`src/rtl/stage_sequencer_pkg.sv`:
```
// Shared types for the stage sequencer: FSM state encoding and the
// state-class helpers used by both the FSM and its output decode.
package stage_sequencer_pkg;

    // Eight sequencer states; all encodings of the 3-bit field are used.
    typedef enum logic [2:0] {
        S_IDLE       = 3'd0,
        S_FETCH      = 3'd1,
        S_DECODE     = 3'd2,
        S_EXECUTE    = 3'd3,
        S_MEMORY     = 3'd4,
        S_WRITE_BACK = 3'd5,
        S_HALTED     = 3'd6,
        S_FAULT      = 3'd7
    } seq_state_t;

    localparam int STATE_W = 3;

    // A state is "busy" while an instruction is in flight.
    function automatic logic is_busy_state(input seq_state_t s);
        return (s == S_FETCH) || (s == S_DECODE) || (s == S_EXECUTE) ||
               (s == S_MEMORY) || (s == S_WRITE_BACK);
    endfunction

    // States that wait on an external ready and are guarded by the timer.
    function automatic logic is_wait_state(input seq_state_t s);
        return (s == S_FETCH) || (s == S_MEMORY);
    endfunction

endpackage

```
`src/rtl/stage_sequencer_wait.sv`:
```
// Bounded-wait timer shared by FETCH and MEMORY. Counts cycles spent
// waiting on a ready input and flags expiry on the last allowed cycle
// when ready is still low. TIMEOUT = 0 disables expiry entirely.
module wait_timer #(
    parameter int TIMEOUT = 64
) (
    input  logic clock,
    input  logic reset,
    input  logic clear,
    input  logic count,
    input  logic ready,
    output logic expired
);

    localparam int CW = (TIMEOUT > 2) ? $clog2(TIMEOUT) : 1;
    localparam logic [CW-1:0] LAST = (TIMEOUT > 0) ? CW'(TIMEOUT - 1) : '0;
    localparam logic ENABLED = (TIMEOUT > 0);

    logic [CW-1:0] r_cnt;
    logic          w_at_last;

    // Wait counter: cleared whenever the FSM is not stalled, else counts up.
    always_ff @(posedge clock or posedge reset) begin
        if (reset) begin
            r_cnt <= '0;
        end else if (clear) begin
            r_cnt <= '0;
        end else if (count) begin
            r_cnt <= r_cnt + CW'(1);
        end
    end

    assign w_at_last = (r_cnt == LAST);

    // A ready arriving on the last allowed cycle takes priority over expiry.
    assign expired = ENABLED && count && !ready && w_at_last;

endmodule

```
`src/rtl/stage_sequencer.sv`:
```
// Multi-cycle stage sequencer. Drives one stage enable at a time through
// FETCH, DECODE, EXECUTE, (MEMORY), WRITE_BACK, handles run/halt/resume
// at instruction boundaries, faults on a ready timeout, and keeps
// cycle/retired-instruction counters.
//
// Handshake: fetch_ready and mem_ready are single-cycle completion
// strobes sampled only while the FSM sits in FETCH or MEMORY respectively;
// the stage advances on the clock edge where its ready is seen high.
module stage_sequencer
    import stage_sequencer_pkg::*;
#(
    parameter int WIDTH   = 32,
    parameter int TIMEOUT = 64
) (
    input  logic               clock,
    input  logic               reset,
    input  logic               run,
    input  logic               halt_req,
    input  logic               resume,
    input  logic               fetch_ready,
    input  logic               mem_access,
    input  logic               mem_ready,
    output logic               fetch_en,
    output logic               decode_en,
    output logic               execute_en,
    output logic               memory_en,
    output logic               write_back_en,
    output logic               pc_update_en,
    output logic               busy,
    output logic               halted,
    output logic               fault,
    output logic [WIDTH-1:0]   cycle_count,
    output logic [WIDTH-1:0]   instret_count,
    output logic [STATE_W-1:0] dbg_state
);

    seq_state_t       r_state;
    logic             r_halt_pending;
    logic [WIDTH-1:0] r_cycle_count;
    logic [WIDTH-1:0] r_instret_count;

    logic w_busy;
    logic w_wait_count;
    logic w_wait_ready;
    logic w_wait_clear;
    logic w_expired;

    assign w_busy = is_busy_state(r_state);

    // Stall detection: the timer counts only while a wait state sees no ready.
    // Any other cycle (including the one that leaves the state) clears it, so
    // every entry to FETCH or MEMORY starts from zero.
    assign w_wait_ready = (r_state == S_FETCH) ? fetch_ready : mem_ready;
    assign w_wait_count = is_wait_state(r_state) && !w_wait_ready;
    assign w_wait_clear = !w_wait_count;

    wait_timer #(
        .TIMEOUT (TIMEOUT)
    ) u_wait_timer (
        .clock   (clock),
        .reset   (reset),
        .clear   (w_wait_clear),
        .count   (w_wait_count),
        .ready   (w_wait_ready),
        .expired (w_expired)
    );

    // Sequencer FSM with the sticky halt request it consumes at WRITE_BACK.
    always_ff @(posedge clock or posedge reset) begin
        if (reset) begin
            r_state        <= S_IDLE;
            r_halt_pending <= 1'b0;
        end else begin
            // A halt seen mid-instruction is remembered until the boundary.
            if (halt_req && w_busy) begin
                r_halt_pending <= 1'b1;
            end

            case (r_state)
                S_IDLE: begin
                    if (halt_req) begin
                        r_state <= S_HALTED;
                    end else if (run) begin
                        r_state <= S_FETCH;
                    end
                end

                S_FETCH: begin
                    if (w_expired) begin
                        r_state <= S_FAULT;
                    end else if (fetch_ready) begin
                        r_state <= S_DECODE;
                    end
                end

                S_DECODE: begin
                    r_state <= S_EXECUTE;
                end

                S_EXECUTE: begin
                    r_state <= mem_access ? S_MEMORY : S_WRITE_BACK;
                end

                S_MEMORY: begin
                    if (w_expired) begin
                        r_state <= S_FAULT;
                    end else if (mem_ready) begin
                        r_state <= S_WRITE_BACK;
                    end
                end

                S_WRITE_BACK: begin
                    if (r_halt_pending || halt_req) begin
                        r_state <= S_HALTED;
                    end else if (!run) begin
                        r_state <= S_IDLE;
                    end else begin
                        r_state <= S_FETCH;
                    end
                end

                S_HALTED: begin
                    // A simultaneous halt_req keeps the sequencer parked.
                    if (resume && !halt_req) begin
                        r_halt_pending <= 1'b0;
                        r_state        <= run ? S_FETCH : S_IDLE;
                    end
                end

                S_FAULT: begin
                    r_state <= S_FAULT;
                end

                default: begin
                    r_state <= S_IDLE;
                end
            endcase
        end
    end

    // Performance counters: active cycles and retirements, free-running wrap.
    always_ff @(posedge clock or posedge reset) begin
        if (reset) begin
            r_cycle_count   <= '0;
            r_instret_count <= '0;
        end else begin
            if (w_busy) begin
                r_cycle_count <= r_cycle_count + WIDTH'(1);
            end
            if (r_state == S_WRITE_BACK) begin
                r_instret_count <= r_instret_count + WIDTH'(1);
            end
        end
    end

    // Moore output decode straight from the state register.
    assign fetch_en      = (r_state == S_FETCH);
    assign decode_en     = (r_state == S_DECODE);
    assign execute_en    = (r_state == S_EXECUTE);
    assign memory_en     = (r_state == S_MEMORY);
    assign write_back_en = (r_state == S_WRITE_BACK);
    assign pc_update_en  = (r_state == S_WRITE_BACK);
    assign busy          = w_busy;
    assign halted        = (r_state == S_HALTED);
    assign fault         = (r_state == S_FAULT);
    assign cycle_count   = r_cycle_count;
    assign instret_count = r_instret_count;
    assign dbg_state     = r_state;

endmodule

```
`config.mk`:
```
export PLATFORM = asap7
export DESIGN_NAME = stage_sequencer
export DESIGN_NICKNAME = d
export VERILOG_FILES = /design/src/rtl/stage_sequencer_pkg.sv /design/src/rtl/stage_sequencer_wait.sv /design/src/rtl/stage_sequencer.sv
export SDC_FILE = /design/constraint.sdc
export NUM_CORES = 1
export LEC_CHECK = 0
export BUFFER_PORTS_ARGS = -buffer_cell BUFx2_ASAP7_75t_R
export CAP_MARGIN = 20
export CELL_PAD_IN_SITES_DETAIL_PLACEMENT = 1
export CELL_PAD_IN_SITES_GLOBAL_PLACEMENT = 2
export CORE_MARGIN = 2
export CORE_UTILIZATION = 35
export CORNER = TC
export CTS_CLUSTER_DIAMETER = 50
export CTS_CLUSTER_SIZE = 40
export DETAILED_ROUTE_END_ITERATION = 10
export GPL_ROUTABILITY_DRIVEN = 0
export PLACE_DENSITY = 0.76
export SETUP_SLACK_MARGIN = 5.0
export SLEW_MARGIN = 20
export SYNTH_ARGS = -nofsm -noshare
export SYNTH_HDL_FRONTEND = slang
export SYNTH_HIERARCHICAL = 1
export SYNTH_MINIMUM_KEEP_SIZE = 0
export SYNTH_SLANG_ARGS = --single-unit
```
`constraint.sdc`:
```
# times in ps, capacitances in fF
create_clock -name clock -period 420 [get_ports clock]
set_input_delay 105 -clock clock [delete_from_list [all_inputs] [get_ports clock]]
set_output_delay 105 -clock clock [all_outputs]
set_load 5 [all_outputs]
```
`asap7_excerpts/config.mk`:
```
# Some lines of asap7/config.mk
# The design's config.mk overrides what is set with ?=.
export DONT_USE_CELLS          = *x1p*_ASAP7* *xp*_ASAP7*
export DONT_USE_CELLS          += SDF* ICG*
export PLACE_DENSITY ?= 0.60
export MIN_ROUTING_LAYER       ?= M2
export MIN_CLK_ROUTING_LAYER   ?= M4
export MAX_ROUTING_LAYER       ?= M7
```
`asap7_excerpts/tech.lef`:
```
# Some lines of asap7/lef/asap7_tech_1x_201209.lef
LAYER M2
  TYPE ROUTING ;
  DIRECTION HORIZONTAL ;
  WIDTH 0.018 ;
  PITCH 0.045 0.036 ;
END M2
LAYER M3
  TYPE ROUTING ;
  DIRECTION VERTICAL ;
  PITCH 0.036 ;
  WIDTH 0.018 ;
END M3
LAYER M4
  TYPE ROUTING ;
  DIRECTION HORIZONTAL ;
  PITCH 0.048 ;
  WIDTH 0.024 ;
END M4
LAYER M5
  TYPE ROUTING ;
  DIRECTION VERTICAL ;
  PITCH 0.048 ;
  WIDTH 0.024 ;
END M5
LAYER M6
  TYPE ROUTING ;
  DIRECTION HORIZONTAL ;
  PITCH 0.064 ;
  WIDTH 0.032 ;
END M6
LAYER M7
  TYPE ROUTING ;
  DIRECTION VERTICAL ;
  PITCH 0.064 ;
  WIDTH 0.032 ;
  TYPE ROUTING ;
  DIRECTION VERTICAL ;
END M7
# Some lines of asap7/lef/asap7sc7p5t_28_R_1x_220121a.lef
SITE asap7sc7p5t
  CLASS CORE ;
  SIZE 0.054 BY 0.270 ;
END asap7sc7p5t
```
`asap7_excerpts/setRC.tcl`:
```
# Some lines of asap7/setRC.tcl
# Resistance in kohm and capacitance in fF, per um of wire. Final timing uses extracted values instead.
set_layer_rc -layer M2 -resistance 4.62311E-02 -capacitance 1.84542E-01
set_layer_rc -layer M3 -resistance 3.63251E-02 -capacitance 1.53955E-01
set_layer_rc -layer M4 -resistance 2.03083E-02 -capacitance 1.89434E-01
set_layer_rc -layer M5 -resistance 1.93005E-02 -capacitance 1.71593E-01
set_layer_rc -layer M6 -resistance 1.18619E-02 -capacitance 1.76146E-01
set_layer_rc -layer M7 -resistance 1.25311E-02 -capacitance 1.47030E-01
set_wire_rc -signal -resistance 3.23151E-02 -capacitance 1.73323E-01
set_wire_rc -clock -resistance 5.13971E-02 -capacitance 1.44549E-01
```
`asap7_excerpts/cells.lib`:
```
/* Excerpt of the cell library that the flow read, with its values unchanged. It holds, for a
   selection of cell families, the type with the most instances after synthesis of the first run.
   Some cells of the worst setup path after synthesis of the first run are included. Some of that
   path's arcs have their delay table, with only the index points near the path's slews and loads.
   Where several tables fit an arc's edges, the slowest sets its delay; tables that set no delay on
   this path are left out. Units and nominal conditions, the same in each file, are given once.
   Everything else is left out. */
/* asap7/lib/NLDM/asap7sc7p5t_AO_RVT_TT_nldm_211120.lib.gz */
library (asap7sc7p5t_AO_RVT_TT_nldm_211120) {
  delay_model : table_lookup;
  capacitive_load_unit (1,ff);
  leakage_power_unit : "1pW";
  time_unit : "1ps";
  voltage_unit : "1V";
  nom_temperature : 25;
  nom_voltage : 0.7;
  operating_conditions (PVT_0P7V_25C) {
    process : 1;
    temperature : 25;
    voltage : 0.7;
  }
  lu_table_template (delay_template_7x7_x1) {
    variable_1 : input_net_transition;
    variable_2 : total_output_net_capacitance;
  }
  cell (AO21x1_ASAP7_75t_R) {
    area : 0.08748;
    pin (Y) {
      direction : output;
      function : "(A1 * A2) + (B)";
      timing () {
        related_pin : "B";
        timing_sense : positive_unate;
        timing_type : combinational;
        when : "(!A1 * A2)";
        cell_rise (delay_template_7x7_x1) {
          index_1 ("5, 10, 20");
          index_2 ("2.88, 5.76");
          values ( \
            "22.6744, 34.1131", \
            "24.4576, 35.9069", \
            "27.4473, 38.9215" \
          );
        }
      }
    }
    pin (A1) {
      direction : input;
      capacitance : 0.556025;
      rise_capacitance : 0.556025;
      fall_capacitance : 0.547479;
    }
    pin (A2) {
      direction : input;
      capacitance : 0.57002;
      rise_capacitance : 0.57002;
      fall_capacitance : 0.56961;
    }
    pin (B) {
      direction : input;
      capacitance : 0.570737;
      rise_capacitance : 0.56451;
      fall_capacitance : 0.570737;
    }
  }
}
/* asap7/lib/NLDM/asap7sc7p5t_INVBUF_RVT_TT_nldm_220122.lib.gz */
library (asap7sc7p5t_INVBUF_RVT_TT_nldm_211120) {
  lu_table_template (delay_template_7x7_x1) {
    variable_1 : input_net_transition;
    variable_2 : total_output_net_capacitance;
  }
  cell (BUFx2_ASAP7_75t_R) {
    area : 0.0729;
    pin (Y) {
      direction : output;
      function : "A";
      timing () {
        related_pin : "A";
        timing_sense : positive_unate;
        timing_type : combinational;
        cell_rise (delay_template_7x7_x1) {
          index_1 ("20, 40");
          index_2 ("1.44, 2.88, 5.76, 11.52");
          values ( \
            "22.2077, 25.515, 31.5351, 43.0399", \
            "27.6291, 31.04, 37.1229, 48.6769" \
          );
        }
      }
    }
    pin (A) {
      direction : input;
      capacitance : 0.534279;
      rise_capacitance : 0.534279;
      fall_capacitance : 0.53423;
    }
  }
  cell (INVx1_ASAP7_75t_R) {
    area : 0.04374;
    leakage_power () {
      value : 51.1588;
    }
    pin (Y) {
      direction : output;
      function : "!A";
    }
    pin (A) {
      direction : input;
      capacitance : 0.619928;
      rise_capacitance : 0.619928;
      fall_capacitance : 0.619647;
    }
  }
  cell (INVx2_ASAP7_75t_R) {
    area : 0.05832;
    pin (Y) {
      direction : output;
      function : "!A";
      timing () {
        related_pin : "A";
        timing_sense : negative_unate;
        timing_type : combinational;
        cell_rise (delay_template_7x7_x1) {
          index_1 ("10, 20");
          index_2 ("1.44, 2.88");
          values ( \
            "8.27935, 11.1874", \
            "11.0707, 14.8192" \
          );
        }
      }
    }
    pin (A) {
      direction : input;
      capacitance : 1.19281;
      rise_capacitance : 1.19281;
      fall_capacitance : 1.19161;
    }
  }
}
/* asap7/lib/NLDM/asap7sc7p5t_OA_RVT_TT_nldm_211120.lib.gz */
library (asap7sc7p5t_OA_RVT_TT_nldm_211120) {
  lu_table_template (delay_template_7x7_x1) {
    variable_1 : input_net_transition;
    variable_2 : total_output_net_capacitance;
  }
  cell (OA22x2_ASAP7_75t_R) {
    area : 0.1458;
    pin (Y) {
      direction : output;
      function : "(A1 * B1) + (A1 * B2) + (A2 * B1) + (A2 * B2)";
      timing () {
        related_pin : "A2";
        timing_sense : positive_unate;
        timing_type : combinational;
        when : "(!A1 * B1 * !B2)";
        cell_rise (delay_template_7x7_x1) {
          index_1 ("10, 20");
          index_2 ("1.44, 2.88, 5.76");
          values ( \
            "23.1449, 26.7919, 33.1715", \
            "26.2192, 29.8664, 36.2173" \
          );
        }
      }
    }
    pin (A1) {
      direction : input;
      capacitance : 0.547235;
      rise_capacitance : 0.540577;
      fall_capacitance : 0.547235;
    }
    pin (A2) {
      direction : input;
      capacitance : 0.585863;
      rise_capacitance : 0.585863;
      fall_capacitance : 0.585277;
    }
    pin (B1) {
      direction : input;
      capacitance : 0.500152;
      rise_capacitance : 0.500072;
      fall_capacitance : 0.500152;
    }
    pin (B2) {
      direction : input;
      capacitance : 0.554659;
      rise_capacitance : 0.554659;
      fall_capacitance : 0.547861;
    }
  }
}
/* asap7/lib/NLDM/asap7sc7p5t_SEQ_RVT_TT_nldm_220123.lib */
library (asap7sc7p5t_SEQ_RVT_TT_nldm_220123) {
  cell (DFFASRHQNx1_ASAP7_75t_R) {
    area : 0.37908;
    leakage_power () {
      value : 288.555;
    }
    pin (QN) {
      direction : output;
      function : "IQN";
    }
    pin (CLK) {
      direction : input;
      capacitance : 0.462899;
      rise_capacitance : 0.462899;
      fall_capacitance : 0.461096;
    }
    pin (D) {
      direction : input;
      capacitance : 0.561679;
      rise_capacitance : 0.561679;
      fall_capacitance : 0.558755;
    }
    pin (RESETN) {
      direction : input;
      capacitance : 0.73979;
      rise_capacitance : 0.73979;
      fall_capacitance : 0.737324;
    }
    pin (SETN) {
      direction : input;
      capacitance : 1.07945;
      rise_capacitance : 1.07724;
      fall_capacitance : 1.07945;
    }
    ff (IQN,IQNN) {
      clear : "!SETN";
      clocked_on : "CLK";
      next_state : "!D";
      preset : "!RESETN";
    }
  }
}
/* asap7/lib/NLDM/asap7sc7p5t_SIMPLE_RVT_TT_nldm_211120.lib.gz */
library (asap7sc7p5t_SIMPLE_RVT_TT_nldm_211120) {
  lu_table_template (delay_template_7x7_x1) {
    variable_1 : input_net_transition;
    variable_2 : total_output_net_capacitance;
  }
  cell (OR3x1_ASAP7_75t_R) {
    area : 0.08748;
    pin (Y) {
      direction : output;
      function : "(A) + (B) + (C)";
      timing () {
        related_pin : "A";
        timing_sense : positive_unate;
        timing_type : combinational;
        cell_fall (delay_template_7x7_x1) {
          index_1 ("40, 80");
          index_2 ("0.72, 1.44, 2.88, 5.76");
          values ( \
            "35.1281, 38.7962, 44.7739, 55.0552", \
            "43.2963, 47.0516, 53.1983, 63.8639" \
          );
        }
      }
    }
    pin (A) {
      direction : input;
      capacitance : 0.591509;
      rise_capacitance : 0.591509;
      fall_capacitance : 0.589412;
    }
    pin (B) {
      direction : input;
      capacitance : 0.553062;
      rise_capacitance : 0.541743;
      fall_capacitance : 0.553062;
    }
    pin (C) {
      direction : input;
      capacitance : 0.553348;
      rise_capacitance : 0.540973;
      fall_capacitance : 0.553348;
    }
  }
  cell (XNOR2x2_ASAP7_75t_R) {
    area : 0.16038;
    leakage_power () {
      value : 236.537;
    }
    pin (Y) {
      direction : output;
      function : "(A * B) + (!A * !B)";
    }
    pin (A) {
      direction : input;
      capacitance : 0.972655;
      rise_capacitance : 0.968393;
      fall_capacitance : 0.972655;
    }
    pin (B) {
      direction : input;
      capacitance : 0.940348;
      rise_capacitance : 0.940348;
      fall_capacitance : 0.83577;
    }
  }
}
```
* The excerpt's cells in the synthesized netlist of the first run *
cells by type
  cell                           count  area (µm²)
  INVx1                          81     3.543
  DFFASRHQNx1                    74     28.052
  XNOR2x2                        54     8.661
  OR3x1                          35     3.062
  AO21x1                         7      0.612
  BUFx2                          7      0.510
  OA22x2                         1      0.146
  INVx2                          1      0.058
  types not in the excerpt (23)  128    13.924
  total                          388    58.568

* Slew, load and delay along the worst setup path after synthesis of the first run *
No wires, ideal clock.

start of the path
  path kind = reg2reg
  clock arrival at the launching flip-flop = 0.0 ps

arcs
  cell         pins     edges       input transition (ps)  load (fF)  arc delay (ps)  output arrival (ps)
  DFFASRHQNx1  CLK->QN  rise->rise  0.0                    2.58       61.5            61.5
  BUFx2        A->Y     rise->rise  36.6                   6.97       38.6            100.1
  INVx1        A->Y     rise->fall  34.5                   8.79       42.8            142.9
  OR3x1        A->Y     fall->fall  62.7                   1.53       43.9            186.8
  AOI21x1      A2->Y    fall->rise  18.6                   1.15       15.6            202.4
  BUFx2        A->Y     rise->rise  24.6                   5.21       31.7            234.1
  INVx1        A->Y     rise->fall  26.8                   2.53       19.1            253.2
  OR5x1        C->Y     fall->fall  22.5                   1.19       49.6            302.8
  INVx2        A->Y     fall->rise  19.8                   1.66       11.6            314.4
  OR2x2        B->Y     rise->rise  12.7                   1.12       19.7            334.1
  AO21x1       B->Y     rise->rise  11.0                   3.15       25.8            360.0
  OA211x2      C->Y     rise->rise  31.5                   0.59       29.6            389.5
  OA22x2       A2->Y    rise->rise  11.1                   0.56       21.2            410.8

at the end point
  data arrival time = 410.8 ps
  data required time = 400.7 ps
  path slack = -10.0 ps

==> results of run 1 <==
==> worst reg2reg max path, delay by kind of cell, from the launching register on <==
family          cells  stage delay [ps]
compound gates      4              113
buf+inv             3               92
flops               1               86
simple gates        2               73
==> layout make-up <==
| class | instances | area [um^2] |
|---|---|---|
| Tap cell | 94 | 2.74 |
| Fill cell | 1078 | 90.8 |
| Multi-Input combinational cell | 222 | 26.2 |
| Inverter | 82 | 3.63 |
| Clock buffer | 15 | 1.69 |
| Timing Repair Buffer | 90 | 6.72 |
| Tie cell | 74 | 3.24 |
| Sequential cell | 74 | 28.1 |
| Clock inverter | 1 | 0.0729 |
==> synth_stat cells (2+ instances only) <==
library cell,instances,share of area
INVx1,81,0.060
DFFASRHQNx1,74,0.48
XNOR2x2,54,0.15
OR3x1,35,0.052
OR4x1,26,0.045
OR5x1,21,0.042
NOR2x1,12,0.018
AND2x2,10,0.015
AND3x1,9,0.013
OAI21x1,8,0.016
OR2x2,8,0.012
AO21x1,7,0.010
BUFx2,7,0.0087
OA21x2,5,0.0087
XNOR2x1,5,0.015
NAND2x1,4,0.0060
NOR3x1,4,0.011
AND4x1,2,0.0035
AO31x2,2,0.0080
OA211x2,2,0.0040
TIEHIx1,2,0.0015
==> per-stage QoR <==
step                hold WS (ps)  cell area, um^2  instances   util  worst slack [ps]
finish                      50.3             72.3        652  0.443              28.6
global route                46.9             72.3        652  0.443              14.3
CTS                         47.7             72.3        652  0.443              25.9
detailed placement          72.0             70.6        636  0.433              38.0
global placement            71.7             70.6        636  0.433              41.1
floorplan                   70.3             61.7        460      -              8.95
==> layer usage <==
metal	routed length, um	GRT usage
M4	112	0.0237
M5	58	0.0235
M6	0	0
M2	500	0.115
M7	0	0
M3	621	0.110
==> sequential cells by signal, summed over array words and instances (netlist names) <==
signal,flops
u_wait_timer/r_cnt,6
instret_count,32
r_halt_pending,1
cycle_count,32
dbg_state,3
==> worst max path at each step <==
stage	from	to	slack (ps)	depth (start not counted)
6_report	dbg_state[2]	write_back_en	29	4
4_1_cts	dbg_state[2]	write_back_en	26	4
3_5_place_dp	fetch_ready	dbg_state[0]	38	10
3_3_place_gp	mem_ready	dbg_state[0]	41	10
2_1_floorplan	dbg_state[2]	dbg_state[0]	9	12
5_1_grt	dbg_state[2]	write_back_en	14	4
==> power breakdown <==
| group | internal, mW | switching (mW) | leakage (nW) |
|---|---|---|---|
| Sequential | 0.165 | 0.0329 | 10.9 |
| Clock | 0.0721 | 0.0700 | 2.14 |
| Combinational | 0.124 | 0.168 | 40.6 |
==> kinds of logic after synthesis <==
group,count (synthesis),share of synthesized area
simple gates,134,0.225
other cells,2,0.00149
buf+inv,90,0.0727
flops,74,0.479
compound gates,28,0.0563
xor+xnor,60,0.166
==> key figures, run 1 <==
Yosys
  • Netlist cell types: 31
  • Ys flop type: DFFASRHQNx1
  • Post-synthesis sequential area ratio: 0.479
  • Flop and latch count out of synthesis: 74
  • Synth warnings: 33
  • Syn_area_per_cell: 0.151 um^2
  • Synth async-reset ratio: 1.00
  • Mapped cell area: 58.6 um^2
  • Syn Inst Count: 388

STA
  • Fin. max-slew vios: 0
  • Final setup fails: 0
  • Worst-Margin Slew: 144 ps
  • Final Hold Vio Count: 0
  • Min cycle time layout: 391 ps
  • Final Cycle Share: 0.932
  • Clock skew: 4.70 ps
  • Final TNS setup: 0 ps
  • Unrepaired setup endpoints after global routing: no
  • Slew margin rel.: 0.551
  • Fmax: 2560 MHz

Clocking
  • CTS tree: built
  • CTS Buffer Depth: 2
  • CTS Buf Count: 9
  • CTS root buf: BUFx4
  • Setup repair bufs after CTS: 0
  • Worst skew pair latency: 64 ps
  • # resized after CTS: 0
  • CTS clk-pin slew, worst paths: 22 ps
  • Post-CTS Hold Fix Bufs: 0
  • H-tree depth: 3
  • Sink Count: 74

Placed design
  • I/O Buffers: 83
  • HPWL Detailed: 1020 um

Final layout
  • Most common cell after layout, fill and taps aside: BUFx2
  • ANT cells: 0
  • Area Overhead vs Synth: 23.5%
  • Ratio of cells with drive above 1 in the final layout: 0.348
  • Layout Nets: 561
  • Most frequent cells in the layout: 86 x BUFx2, 79 x INVx1, 74 x DFFASRHQNx1, 74 x TIEHIx1, 54 x XNOR2x2

Routing
  • Iteration-0 DRC Markers: 120
  • Pre-Repair DR Iteration Count: 4
  • Antenna viol nets, final: 0
  • DRC: 0
  • Via count: 4,069
  • Drt wl/cell: 1.98 um
  • DRT Wirelength: 1290 um
  • Vias per std cell: 6.24

Floorplan
  • CORE AREA: 163 um^2
  • Die height: 16.9 um
  • Die area: 287 um^2
  • Initial core utilization: 0.359
  • I/O Pins: 84
  • DIE WIDTH: 16.9 um
  • Rows: 47

Setup path
  • Crit Path Class: flip-flop to output port
  • CP delay by family, top: flip-flops
  • Crit path buf inv count: 2
  • Cells along the critical path: BUFx3 -> NOR2x1 -> AND2x2 -> BUFx2
  • Data required, critical path: 315 ps
  • Slowest stage delay, CP: 94 ps
  • Critical path fanouts, max: 9
  • CP startpoint kind: flip-flop
  • Crit. End Element: output port
  • Arrival time of the worst setup path: 286 ps
  • R2r startpoint: dbg_state[1]
  • Worst r2r dst: dbg_state[0]
  • Critical-path top delay cell: DFFASRHQNx1
  • R2R setup slack: 40 ps
  • Cells on worst reg2reg path: 9

Global routing
  • Gr ovfl total: 0
  • GRT Util Overall: 0.0555
  • First-pass GRT wire length: 2060 um
  • Largest net degree at the start of global routing: 38
  • Number of global-route vias before repair: 3,936

Power and ir drop
  • Leak Pwr: 53.7 nW
  • Power density cells: 8740 nW/um^2
  • Pwr Total: 0.632 mW
  • Max VDD drop: 2.11 mV

Outcome
  • Status: completed

Min path
  • Min-Delay Path Class: input port to asynchronous set/reset pin

Job
  • Max Cap Violations: 0
No activity file was read; power rests on OpenSTA's default activity.
==> inputs of run 2 (changes only) <==
==> constraint.sdc (replaced) <==
# times in ps, capacitances in fF
create_clock -name clock -period 450 [get_ports clock]
set_input_delay 112.5 -clock clock [delete_from_list [all_inputs] [get_ports clock]]
set_output_delay 112.5 -clock clock [all_outputs]
set_load 5 [all_outputs]
==> run 2 against run 1 <==
Combinational power down 7.2%; utilization decreased by 0.072 points; flip-flop and latch count did not move; worst hold slack improved by 5.9 ps; final area decreased by 0.16%; highest routed layer unchanged; die area unchanged; critical path type unchanged; via count decreased by 1.6%; global-route usage about the same.
==> key figures, run 2 (synthesis gave the netlist of run 1 again) <==
Clocking
  • CTS tree: built
  • Worst skew pair latency: 63 ps
  • CTS Buffer Depth: 2
  • CTS Buf Count: 9
  • # resized after CTS: 0
  • CTS root buf: BUFx4
  • Setup repair bufs after CTS: 0
  • H-tree depth: 3
  • Post-CTS Hold Fix Bufs: 0
  • Sink Count: 74
  • CTS clk-pin slew, worst paths: 23 ps

Min path
  • Min-Delay Path Class: input port to asynchronous set/reset pin

Global routing
  • First-pass GRT wire length: 2030 um
  • Gr ovfl total: 0
  • GRT Util Overall: 0.0553
  • Number of global-route vias before repair: 3,820
  • Largest net degree at the start of global routing: 36

Power and ir drop
  • Leak Pwr: 53.5 nW
  • Power density cells: 8130 nW/um^2
  • Max VDD drop: 2.07 mV

Final layout
  • Ratio of cells with drive above 1 in the final layout: 0.344
  • Most common cell after layout, fill and taps aside: BUFx2
  • Footprint of the multi-input gates: 26.2 um^2
  • Finished Cell Area: 72.2 um^2
  • Layout Nets: 559
  • ANT cells: 0
  • Register Area: 28.1 um^2
  • Area Overhead vs Synth: 23.3%
  • Most frequent cells in the layout: 85 x BUFx2, 80 x INVx1, 74 x DFFASRHQNx1, 74 x TIEHIx1, 54 x XNOR2x2
  • Fin cells: 650
  • Final Util: 0.443
  • # fillers: 1,073

STA
  • Fmax: 2440 MHz
  • Unrepaired setup endpoints after global routing: no
  • Fin. max-slew vios: 0
  • Final Hold Vio Count: 0
  • Final TNS setup: 0 ps
  • PnR worst setup slack: 40.2 ps
  • Final setup fails: 0
  • Slew margin rel.: 0.494
  • Min cycle time layout: 410 ps
  • Clock skew: 3.72 ps
  • Worst-Margin Slew: 162 ps
  • Final Cycle Share: 0.911

Placed design
  • I/O Buffers: 83
  • HPWL Detailed: 1010 um
  • DP Worst Slack: 59.5 ps
  • # placed instances: 634
  • Post-DP Area: 70.4 um^2

Setup path
  • R2r startpoint: dbg_state[1]
  • Arrival time of the worst setup path: 297 ps
  • CP startpoint kind: flip-flop
  • Data required, critical path: 338 ps
  • Critical path fanouts, max: 12
  • Critical path origin: dbg_state[1]
  • R2R setup slack: 55 ps
  • Cells on worst reg2reg path: 9
  • Crit Path Class: flip-flop to output port
  • Worst r2r dst: dbg_state[0]
  • Crit. End Element: output port

Routing
  • DRC: 0
  • Vias per std cell: 6.16
  • Antenna viol nets, final: 0
  • M2 WL: 512 um
  • M3 routed WL: 612 um
  • M4 wire len: 106 um
  • Iteration-0 DRC Markers: 107
  • Drt wl/cell: 1.97 um
  • Pre-Repair DR Iteration Count: 3
  • Top Layer Used: M5
  • Via count: 4,004
  • DRT Wirelength: 1280 um

Outcome
  • Status: completed

Floorplan
  • DIE WIDTH: 16.9 um
  • Rows: 47
  • Die area: 287 um^2
  • Die height: 16.9 um
  • CORE AREA: 163 um^2
  • Initial core utilization: 0.359
  • I/O Pins: 84

Job
  • Max Cap Violations: 0
-- run 2: per-layer routing --
layer  vias up  GRT usage
M1        1530          -
M2        2259      0.121
M3         160      0.106
M4          55     0.0224
M5           0     0.0222
M6           0          0
M7           -          0
-- run 2: how the worst max path moves through the flow --
stage / end / slack [ps]
global placement: dbg_state[0] / 64
detailed placement: dbg_state[0] / 60
finish: decode_en / 40
CTS: decode_en / 36
floorplan: dbg_state[0] / 20
global route: decode_en / 23
-- run 2: layout make-up --
| class | instances | area share |
|---|---|---|
| clock buffers | 15 | 0.0244 |
| well taps | 94 | 0.0380 |
| inverters | 82 | 0.0501 |
| clock inverters | 1 | 0.00101 |
| tie cells | 74 | 0.0448 |
| flip-flops and latches | 74 | 0.389 |
| multi-input cells | 222 | 0.362 |
| repair buffers | 88 | 0.0907 |
-- run 2: report_power, final --
group / switching, mW / internal [mW] / leakage [nW]
Sequential: 0.0257 / 0.154 / 10.9
Combinational: 0.159 / 0.112 / 40.4
Clock: 0.0652 / 0.0706 / 2.24
-- run 2: critical path: stages, from the launching register on --
cell         delay, ps
DFFASRHQNx1         97
INVx1               65
AND3x1              39
BUFx2               31
-- run 2: per-stage QoR --
stage	hold WS [ps]	power (mW)
final	56.3	0.587
after detailed placement	71.8	0.458
after floorplan	70.3	0.400
after CTS	54.1	0.594
after global placement	71.4	0.457
after global routing	53.9	0.613
==> inputs of run 3 (changes only) <==
--- a/config.mk
+++ b/config.mk
@@ -7,8 +7,6 @@
 export LEC_CHECK = 0
 export BUFFER_PORTS_ARGS = -buffer_cell BUFx2_ASAP7_75t_R
 export CAP_MARGIN = 20
-export CELL_PAD_IN_SITES_DETAIL_PLACEMENT = 1
-export CELL_PAD_IN_SITES_GLOBAL_PLACEMENT = 2
 export CORE_MARGIN = 2
 export CORE_UTILIZATION = 35
 export CORNER = TC
@@ -16,7 +14,7 @@
 export CTS_CLUSTER_SIZE = 40
 export DETAILED_ROUTE_END_ITERATION = 10
 export GPL_ROUTABILITY_DRIVEN = 0
-export PLACE_DENSITY = 0.76
+export PLACE_DENSITY = 0.56
 export SETUP_SLACK_MARGIN = 5.0
 export SLEW_MARGIN = 20
 export SYNTH_ARGS = -nofsm -noshare
==> run 3 against run 2 <==
Cell count unchanged; combinational power decreased by 2%; sequential share of layout area grew 0.10 points; count of clock-buffer cells in the layout shrank 3; non-clock buffer count is the same; largest cell class unchanged; largest power group unchanged.
==> key figures, run 3 (synthesis gave the netlist of run 1 again) <==
Clocking
  • H-tree depth: 3
  • CTS clk-pin slew, worst paths: 26 ps
  • CTS Buffer Depth: 2
  • Sink Count: 74
  • Post-CTS Hold Fix Bufs: 0
  • CTS root buf: BUFx4
  • CTS tree: built
  • Worst skew pair latency: 65 ps
  • # resized after CTS: 0
  • CTS Buf Count: 9
  • Setup repair bufs after CTS: 0

Routing
  • Pre-Repair DR Iteration Count: 4
  • DRT Wirelength: 1230 um
  • DRC: 0
  • Vias per std cell: 6.27
  • Iteration-0 DRC Markers: 163
  • Drt wl/cell: 1.90 um
  • Antenna viol nets, final: 0
  • Via count: 4,078

Floorplan
  • Die height: 16.9 um
  • Initial core utilization: 0.359
  • Die area: 287 um^2
  • DIE WIDTH: 16.9 um
  • CORE AREA: 163 um^2
  • Rows: 47
  • I/O Pins: 84

Final layout
  • ANT cells: 0
  • Area Overhead vs Synth: 23.0%
  • Layout Nets: 559
  • Most frequent cells in the layout: 84 x BUFx2, 80 x INVx1, 74 x DFFASRHQNx1, 74 x TIEHIx1, 54 x XNOR2x2
  • Ratio of cells with drive above 1 in the final layout: 0.344
  • Most common cell after layout, fill and taps aside: BUFx2

Setup path
  • Crit. End Element: output port
  • Slowest stage delay, CP: 106 ps
  • Crit Path Class: flip-flop to output port
  • Critical path fanouts, max: 13
  • CP startpoint kind: flip-flop
  • Critical-path top delay cell: DFFASRHQNx1
  • Cells along the critical path: INVx1 -> BUFx3 -> AND3x1 -> BUFx2
  • Arrival time of the worst setup path: 291 ps
  • Data required, critical path: 338 ps

Power and ir drop
  • Power density cells: 8030 nW/um^2
  • Max VDD drop: 2.20 mV
  • Leak Pwr: 53.3 nW

STA
  • Final Hold Vio Count: 0
  • Unrepaired setup endpoints after global routing: no
  • Worst-Margin Slew: 209 ps
  • Final TNS setup: 0 ps
  • Slew margin rel.: 0.348
  • Clock skew: 5.13 ps
  • Final setup fails: 0
  • Min cycle time layout: 403 ps
  • PnR worst setup slack: 46.6 ps
  • Final Cycle Share: 0.897
  • Fmax: 2480 MHz
  • Fin. max-slew vios: 0

Global routing
  • Gr ovfl total: 0
  • First-pass GRT wire length: 1960 um
  • Largest net degree at the start of global routing: 43
  • Number of global-route vias before repair: 3,784
  • GRT Util Overall: 0.0531

Outcome
  • Status: completed

Job
  • Max Cap Violations: 0

Placed design
  • DP Worst Slack: 62.9 ps
  • HPWL Detailed: 955 um
  • I/O Buffers: 83

Min path
  • Min-Delay Path Class: input port to asynchronous set/reset pin
[run 3: critical path: cells and delay by family, from the launching register on]
kind,cells,cell delay (ps)
buffers and inverters,3,87
AND/OR/NAND/NOR,1,29
flip-flops,1,106
[run 3: report_power, final]
part | switching (mW) | internal (mW)
Sequential | 0.0315 | 0.154
Clock | 0.0699 | 0.0566
Combinational | 0.154 | 0.112
[run 3: metal layers]
layer  GRT usage  vias up  routed length [um]
M1             -     1530                   -
M2         0.116     2285                 477
M3         0.101      205                 598
M4        0.0266       58                 120
M5        0.0177        0                  36
M6             0        0                   0
M7             0        -                   0
[run 3: cell type report]
type / instances / area, um^2
repair buffers: 88 / 6.55
well taps: 94 / 2.74
fillers: 858 / 91.1
flip-flops and latches: 74 / 28.1
inverters: 82 / 3.62
multi-input cells: 222 / 26.2
tie cells: 74 / 3.24
clock inverters: 4 / 0.306
clock buffers: 12 / 1.34
[run 3: per-stage QoR]
| stage | power [mW] | area (um^2) | utilization | instances | hold WS (ps) |
|---|---|---|---|---|---|
| final | 0.578 | 72.0 | 0.442 | 650 | 55.3 |
| after global routing | 0.603 | 72.0 | 0.442 | 650 | 52.0 |
| after CTS | 0.584 | 72.0 | 0.442 | 650 | 53.0 |
| after detailed placement | 0.457 | 70.4 | 0.431 | 634 | 72.8 |
| after global placement | 0.455 | 70.4 | 0.431 | 634 | 71.6 |
| after floorplan | 0.400 | 61.7 | - | 460 | 70.3 |
[run 3: worst paths after layout]
check                             startpoint                     to  slack (ps)  cells after the start
max                             dbg_state[2]                 halted          47                      4
min                                    reset  u_wait_timer/r_cnt[1]          55                      2
max reg2reg                     dbg_state[2]           dbg_state[0]          56                     10
min reg2reg                instret_count[30]      instret_count[30]          71                      2
max in group asynchronous              reset      instret_count[29]         265                      3
min in group clock         instret_count[30]      instret_count[30]          71                      2
